<file path="src/rtl/wb_master_bridge.sv">
// rtl/wb_master_bridge.sv - Wishbone classic single-transfer master with local decode reject and timeout
module wb_master_bridge #(
  parameter int ADR_W   = 26,
  parameter int DAT_W   = 32,
  parameter int TIMEOUT = 16
) (
  input  logic             clk_i,
  input  logic             rst_i,
  input  logic             req_i,
  input  logic             req_we_i,
  input  logic [ADR_W-1:0] req_adr_i,
  input  logic [DAT_W-1:0] req_dat_i,
  output logic             busy_o,
  output logic             done_o,
  output logic             err_o,
  output logic [DAT_W-1:0] rdata_o,
  output logic             cyc_o,
  output logic             stb_o,
  output logic             we_o,
  output logic [ADR_W-1:0] adr_o,
  output logic [DAT_W-1:0] dat_o,
  input  logic             ack_i,
  input  logic [DAT_W-1:0] dat_i
);

  localparam int CNT_W = $clog2(TIMEOUT);
  localparam logic [ADR_W-1:0] MEM_TOP  = ADR_W'(32'h0000_FFFF);
  localparam logic [ADR_W-1:0] WR_ONLY  = ADR_W'(32'h0001_0000);
  localparam logic [ADR_W-1:0] RD_ONLY  = ADR_W'(32'h0001_0001);
  localparam logic [CNT_W-1:0] CNT_LAST = CNT_W'(TIMEOUT - 1);

  typedef enum logic [1:0] {IDLE, BUS, DONE, FAIL} state_e;

  state_e             state_q, state_d;
  logic [CNT_W-1:0]   cnt_q, cnt_d;
  logic               cyc_q, cyc_d;
  logic               we_q, we_d;
  logic [ADR_W-1:0]   adr_q, adr_d;
  logic [DAT_W-1:0]   dat_q, dat_d;
  logic [DAT_W-1:0]   rdata_q, rdata_d;
  logic               busy_q, busy_d;
  logic               done_q, done_d;
  logic               err_q, err_d;
  logic               legal;

  // The downstream slave decodes only its memory window plus one write-only and one read-only register.
  assign legal = (req_adr_i <= MEM_TOP)
              || (req_we_i  && (req_adr_i == WR_ONLY))
              || (!req_we_i && (req_adr_i == RD_ONLY));

  always_comb begin
    state_d = state_q;
    cnt_d   = cnt_q;
    cyc_d   = cyc_q;
    we_d    = we_q;
    adr_d   = adr_q;
    dat_d   = dat_q;
    rdata_d = rdata_q;
    case (state_q)
      IDLE: begin
        if (req_i) begin
          if (legal) begin
            adr_d   = req_adr_i;
            dat_d   = req_dat_i;
            we_d    = req_we_i;
            cyc_d   = 1'b1;
            cnt_d   = '0;
            state_d = BUS;
          end else begin
            state_d = FAIL;
          end
        end
      end
      BUS: begin
        // An ack arriving on the final allowed cycle still wins over the timeout.
        if (ack_i) begin
          cyc_d   = 1'b0;
          we_d    = 1'b0;
          if (!we_q) rdata_d = dat_i;
          state_d = DONE;
        end else if (cnt_q == CNT_LAST) begin
          cyc_d   = 1'b0;
          we_d    = 1'b0;
          state_d = FAIL;
        end else begin
          cnt_d   = cnt_q + CNT_W'(1);
        end
      end
      DONE:    state_d = IDLE;
      FAIL:    state_d = IDLE;
      default: state_d = IDLE;
    endcase
    busy_d = (state_d != IDLE);
    done_d = (state_d == DONE);
    err_d  = (state_d == FAIL);
  end

  always_ff @(posedge clk_i or negedge rst_i) begin
    if (!rst_i) begin
      state_q <= IDLE;
      cnt_q   <= '0;
      cyc_q   <= 1'b0;
      we_q    <= 1'b0;
      adr_q   <= '0;
      dat_q   <= '0;
      rdata_q <= '0;
      busy_q  <= 1'b0;
      done_q  <= 1'b0;
      err_q   <= 1'b0;
    end else begin
      state_q <= state_d;
      cnt_q   <= cnt_d;
      cyc_q   <= cyc_d;
      we_q    <= we_d;
      adr_q   <= adr_d;
      dat_q   <= dat_d;
      rdata_q <= rdata_d;
      busy_q  <= busy_d;
      done_q  <= done_d;
      err_q   <= err_d;
    end
  end

  assign cyc_o   = cyc_q;
  assign stb_o   = cyc_q;
  assign we_o    = we_q;
  assign adr_o   = adr_q;
  assign dat_o   = dat_q;
  assign rdata_o = rdata_q;
  assign busy_o  = busy_q;
  assign done_o  = done_q;
  assign err_o   = err_q;

endmodule

</file>
<file path="config.mk">
export PLATFORM = asap7
export DESIGN_NAME = wb_master_bridge
export DESIGN_NICKNAME = d
export VERILOG_FILES = /design/src/rtl/wb_master_bridge.sv
export SDC_FILE = /design/constraint.sdc
export NUM_CORES = 1
export LEC_CHECK = 0
export ABC_AREA = 1
export BUFFER_PORTS_ARGS = -buffer_cell BUFx4_ASAP7_75t_R
export CAP_MARGIN = 5
export CORE_AREA = 1 1 14.6 10.8
export CORNER = TC
export DETAILED_ROUTE_END_ITERATION = 10
export DIE_AREA = 0 0 15.6 11.8
export GPL_TIMING_DRIVEN = 0
export PLACE_DENSITY = 0.88
export SLEW_MARGIN = 25
export SYNTH_ARGS = -nofsm -noshare
export SYNTH_HDL_FRONTEND = slang
export SYNTH_SLANG_ARGS = --single-unit
</file>
<file path="constraint.sdc">
# times in ps, capacitances in fF
create_clock -name clk_i -period 520 [get_ports clk_i]
set_input_delay 104 -clock clk_i [delete_from_list [all_inputs] [get_ports clk_i]]
set_output_delay 104 -clock clk_i [all_outputs]
set_load 2 [all_outputs]
</file>
==> results of run 1 <==
-- final timing paths --
check	end	cells after the start	startpoint	slack, ps
worst max-delay path	stb_o	3	cyc_o	221
worst min-delay path	adr_o[11]	1	rst_i	45
worst max register to register	cnt_q[1]	8	state_q[1]	232
worst min register to register	cyc_o	1	cyc_o	58
max in group asynchronous	rdata_o[14]	3	rst_i	360
min in group clk_i	cyc_o	1	cyc_o	58
-- flip-flops by register name (all words and copies together), names as in the netlist --
signal / flops
cnt_q: 4
cyc_o: 1
done_o: 1
adr_o: 26
err_o: 1
busy_o: 1
dat_o: 32
rdata_o: 32
we_o: 1
state_q: 2
-- metrics by stage --
stage          utilization [%]  area, um2
2_1_floorplan                -       75.6
3_3_place_gp              73.7       97.1
3_5_place_dp              73.7       97.1
6_report                  75.5       99.4
5_1_grt                   75.5       99.4
4_1_cts                   75.0       98.8
-- Yosys cell counts --
| cell | count | area share [%] |
|---|---|---|
| INVx1 | 156 | 9.6 |
| DFFASRHQNx1 | 101 | 54 |
| OAI21x1 | 63 | 10 |
| NAND2x1 | 61 | 7.5 |
| NOR2x1 | 53 | 6.5 |
| AO21x1 | 35 | 4.3 |
| AND2x2 | 12 | 1.5 |
| AOI21x1 | 5 | 0.82 |
| BUFx4f | 5 | 0.82 |
| BUFx12f | 4 | 1.5 |
| BUFx2 | 4 | 0.41 |
| BUFx3 | 3 | 0.37 |
| BUFx6f | 3 | 0.61 |
| INVx2 | 3 | 0.25 |
| OR3x1 | 3 | 0.37 |
| AO21x2 | 2 | 0.29 |
| OR2x2 | 2 | 0.25 |
| OR4x1 | 2 | 0.29 |
| AND3x1 | 1 | 0.12 |
| NAND2x2 | 1 | 0.20 |
| NAND3x1 | 1 | 0.23 |
| TIEHIx1 | 1 | 0.061 |
-- final cells by class --
cell class | count | area share (%)
buffer | 19 | 2.64
sequential | 101 | 38.5
clock inverter | 4 | 0.381
inverter | 159 | 7.04
tie | 101 | 4.44
multi-input combinational | 241 | 23.4
timing repair buffer | 192 | 20.1
tap | 72 | 2.11
clock buffer | 12 | 1.35
-- report_power, final --
part           switching, W  total (W)  leakage [nW]  internal, W
Clock             0.0000765   0.000127          2.08    0.0000502
Sequential        0.0000333   0.000264          15.4     0.000231
Combinational      0.000141   0.000296          66.1     0.000154
-- cell families after synthesis --
kind of cell / share of synthesized area (%)
buf+inv: 13.5
compound gates: 15.7
other cells: 0.0614
simple gates: 16.9
flops: 53.8
-- critical path, cell delays in order, from the launching register on --
cell         delay [ps]
DFFASRHQNx1          69
INVx1                17
BUFx2                20
BUFx4                23
-- per-layer routing --
layer / part of all wire, % / wire [um]
M7: 0 / 0
M2: 35 / 529
M6: 0 / 0
M3: 43 / 645
M5: 5.8 / 87
M4: 16 / 233
==> out/results.ini, run 1 <==
[run_status]
status=finished clean

[timing]
rsz0062_at_grt=no
setup_slack_ps=221
slew_violations=0
fin_setup_tns_ps=0
final.min_clock_period_ps=299
relSlewSlack_pct=73.2
worst_hold_slack_ps=45.0
fin_crit_sh_pct=57.5
setup_violations=0
fmax_mhz=3350
finClkSkew_ps=4.09
hold_viol=0
max_slew.worst_pin.slew_ps=85.6

[yosys]
syn_area_um2=71.2
synth_warnings=1
ys_types=22
ys_ff_latch=101
seq_area_frac_synth_pct=53.8
syn-mean-instance-area_um2=0.137
synthCells=521

[worst_setup_path]
cp_max_fo=2
crit_type=reg2out
cp-end-kind=primary output
cp_data_arrival_time_ps=195
start_kind=register
required_ps=416

[routing]
drtPass1Iterations=2
drcViolationCount=0
dr.first_iter.drc_count=95
vias=5150
drt-total-wl_mm=1.50
antenna_left=0
vias_per_cell=5.72
wl_per_cell_um=1.66

[pwr]
power_per_cell_area_nw_per_um2=6900
ir_worst_vdd_uv=2630
power.leakage_nw=83.5
power_w=0.000686

[clock_tree]
cts-buffers-inserted=9
cts_hold_buf=0
htreeDepth=3
cts_resized=0
cts_root_buf=BUFx4
cts_tree=built
clock_sinks=101
cts_setup_buffers=0
clk_path_buf_depth=2
insertion_delay_ps=65
clk_pin_slew_worst_paths_ps=32

[floorplanning]
initial_core_util_pct=54.1
ios=191
dieWidth_um=15.6
die_area_um2=184
core_region_area_um2=132
num_rows=36
dieHeight_um=11.8

[final_layout]
antenna_cells=0
final_cell_count_no_fill=901
layout_common_cells=199 x BUFx4, 156 x INVx1, 101 x DFFASRHQNx1, 101 x TIEHIx1, 63 x OAI21x1
layout_commonest_cell=BUFx4
area_growth_pct=39.6
final_layout_size_suffix_gt1_share_pct=29.8
multi_input_comb_area_um2=23.3
nets=919
ff_latch_area_um2=38.3
fillers=653

[place]
hpwlAfterDp_mm=1.21
io_buffers=190
gp_congestion=0.573
place_ws_ps=165
placed_cells=883

[run]
maxCapViolCount=0

[min_path]
hold_class=in2async

[global_route]
grt_max_degree=102
grt_pass1_wl_mm=2.45
m3_usage_pct=18.5
grt_usage_pct=10.3
grt_overflow=0
m2_usage_pct=23.2
grt_util_m4_pct=5.89
grt.busiest_layer=M2
grt_pass1_vias=5205

(Power assumes the default switching activity.)
==> inputs of run 2 (changes only) <==
Settings changed: ABC_AREA 1 to 0, CORE_AREA 1 1 14.6 10.8 to 1 1 14.9 11, DIE_AREA 0 0 15.6 11.8 to 0 0 15.9 12, PLACE_DENSITY 0.88 to 0.83.
Clock period 520 ps to 299 ps, I/O delays scaled along.
==> run 2 against run 1 <==
Cell area is 3.3% lower; via count is 8.6% higher; global-route usage is 0.36 points higher; critical path depth is 1 higher; cell count is 6.5% lower; critical path type unchanged; critical endpoint is now we_o; largest cell class unchanged.
==> out/results.ini, run 2 <==
[run_status]
status=finished clean

[place]
hpwlAfterDp_mm=1.31  ; +7.7%
gp_congestion=0.570  ; -0.66%
io_buffers=190  ; unchanged

[timing]
final.min_clock_period_ps=286
hold_viol=0  ; unchanged
worst_hold_slack_ps=7.36  ; -37.7 ps
slew_violations=0  ; unchanged
max_slew.worst_pin.slew_ps=62.9  ; -22.7 ps
finClkSkew_ps=3.80  ; -0.285 ps
relSlewSlack_pct=80.3  ; +7.1 points
fmax_mhz=3500
fin_crit_sh_pct=95.5
rsz0062_at_grt=no
setup_violations=0  ; unchanged

[yosys]
synthTopCellsByArea=DFFASRHQNx1 57%, AO21x1 9.1%, OA211x2 8.5%
postSynth.asyncResetShare_pct=100  ; unchanged
synth.most_common_cell=INVx1
yosysTopAreaCellShare_pct=56.6  ; +2.8 points
ys_ff_latch=101  ; unchanged
syn_area_um2=67.6  ; -5.0%
synth_top_flop_cell=DFFASRHQNx1
synth_warnings=1  ; unchanged
synthCells=461  ; -12%
yosysTopAreaCell=DFFASRHQNx1
syn-mean-instance-area_um2=0.147  ; +7.3%
seq_area_frac_synth_pct=56.6  ; +2.8 points
synth_commonest_cells=105 x INVx1, 101 x DFFASRHQNx1, 70 x AO21x1
ys_types=27  ; +23%

[pwr]
internal_power_w=0.000725  ; +66%
p_comb_share_pct=44.7  ; +1.6 points
pwr-share-clk_pct=17.9  ; -0.6 points
ir_worst_vdd_uv=5270  ; +100%
netSwitchingFraction_pct=37.1  ; +0.49 points
power_per_cell_area_nw_per_um2=12000  ; +74%
power_switching_w=0.000427  ; +70%
power.leakage_nw=83.5  ; about the same
seqPwrFrac_pct=37.5  ; -1.0 points

[global_route]
grt_pass1_vias=5273  ; +1.3%
grt_overflow=0  ; unchanged
grt_max_degree=102  ; unchanged
grt_pass1_wl_mm=2.62  ; +6.6%
grt_usage_pct=10.6  ; +0.36 points

[final_layout]
final_layout_size_suffix_gt1_share_pct=41.8  ; +12 points
fillers=699  ; +7.0%
layout_commonest_cell=BUFx4
area_growth_pct=42.1
ff_latch_area_um2=38.3  ; unchanged
antenna_cells=0  ; unchanged
nets=860  ; -6.4%
final_util_pct=71.5  ; -3.9 points
layout_common_cells=199 x BUFx4, 105 x INVx1, 101 x DFFASRHQNx1, 101 x TIEHIx1, 70 x AO21x1
multi_input_comb_area_um2=22.1  ; -4.9%

[routing]
antenna_left=0  ; unchanged
vias_per_cell=6.64  ; +16%
vias=5594  ; +8.6%
wl_per_cell_um=1.99  ; +20%
drt-total-wl_mm=1.67  ; +12%
dr.first_iter.drc_count=161  ; +69%
drtPass1Iterations=4  ; +2
drcViolationCount=0  ; unchanged

[worst_setup_path]
cp_max_fo=10  ; +8
start_kind=register
required_ps=239  ; -177 ps
crit_type=reg2out
reg2reg_depth=7  ; -1
crit_buf_inv=4  ; +1
r2r_slack_ps=13  ; -219 ps
cp_cell_sequence=BUFx2 > BUFx3 > INVx1 > BUFx4
cp-end-kind=primary output
cp_data_arrival_time_ps=226  ; +31 ps
reg2reg_from=state_q[0]
crit_family=buffers and inverters
r2r_end=adr_o[11]
cp_slowest_stage_delay_ps=57  ; -12 ps
crit_slowest_cell=DFFASRHQNx1

[run]
maxCapViolCount=0  ; unchanged

[clock_tree]
clk_pin_slew_worst_paths_ps=30  ; about the same
cts_setup_buffers=0  ; unchanged
cts_root_buf=BUFx4
htreeDepth=3  ; unchanged
cts-buffers-inserted=9  ; unchanged
insertion_delay_ps=65  ; about the same
clock_sinks=101  ; unchanged
clk_path_buf_depth=2  ; unchanged
cts_tree=built

[floorplanning]
die_area_um2=191  ; +3.7%
dieWidth_um=15.9  ; +1.9%
initial_core_util_pct=50.3  ; -3.7 points
dieHeight_um=12  ; +1.7%
ios=191  ; unchanged
core_region_area_um2=134  ; +2.0%
num_rows=36  ; unchanged

[min_path]
hold_class=in2async

run 2: changes by cell type after synthesis, moves of 34 or more:
cell / previous run / this run
AND3x1: 1 / 35
NOR2x1: 53 / 2
OAI21x1: 63 / 7
INVx1: 156 / 105
OA211x2: 0 / 49
AO21x1: 35 / 70
NAND2x1: 61 / 3
run 2: final cells by class:
| class | instances | share of cell area (%) |
|---|---|---|
| Sequential cell | 101 | 39.8 |
| Multi-Input combinational cell | 221 | 23.0 |
| Timing Repair Buffer | 193 | 21.2 |
| Inverter | 105 | 4.78 |
| Tie cell | 101 | 4.60 |
| Buffer | 33 | 2.87 |
| Tap cell | 72 | 2.18 |
| Clock buffer | 11 | 1.11 |
| Clock inverter | 5 | 0.455 |
run 2: stage by stage:
step	instances	total power [W]	area, um2	TNS (ps)	setup WS (ps)
after CTS	839	0.00115	95.1	0	3.62
after detailed placement	823	0.000951	93.6	-1932	-47.3
after global placement	823	0.000943	93.6	-1949	-46.9
after global routing	842	0.00119	96.1	0	2.09
after floorplan	561	0.000746	72.2	-24.7	-2.92
final	842	0.00115	96.1	0	13.4
run 2: power groups by stage:
stage	Clock (W)	Sequential, W	Combinational (W)
after floorplan	0	0.000437	0.000309
after CTS	0.000206	0.000432	0.000511
final	0.000206	0.000431	0.000515
after detailed placement	0	0.000442	0.000509
after global routing	0.000219	0.000435	0.000538
after global placement	0	0.000440	0.000503
run 2: timing repair:
action	in CTS	in global routing
gates resized for setup	0	1
endpoints found under the setup margin	0	1
hold buffers	0	1
hold endpoints to repair	0	15
run 2: cell families (layout without fill, tap and decap cells):
group                  Yosys count  in the layout  synth area share (%)
AND/OR/NAND/NOR                 72             72                  9.98
XOR/XNOR                         3              3                 0.711
other                            1            101                0.0647
AO/OA/AOI/OAI                  146            146                  22.0
buffers and inverters          138            347                  10.6
flip-flops                     101            101                  56.6
run 2: worst max-delay path by stage:
stage	start	end	slack, ps	cells after the start
final	we_o	we_o	13	4
after floorplan	req_adr_i[20]	dat_o[7]	-3	7
after global placement	req_adr_i[9]	adr_o[12]	-47	8
after detailed placement	req_adr_i[20]	adr_o[11]	-47	8
after global routing	state_q[0]	adr_o[11]	2	7
after CTS	we_o	we_o	4	4
run 2: routing by layer:
layer	GRT usage (%)	part of all wire (%)	wire [um]
M2	23.9	34	564
M4	3.93	13	211
M7	0	0	0
M3	19.6	45	750
M6	0	0	0
M5	5.58	8.7	145
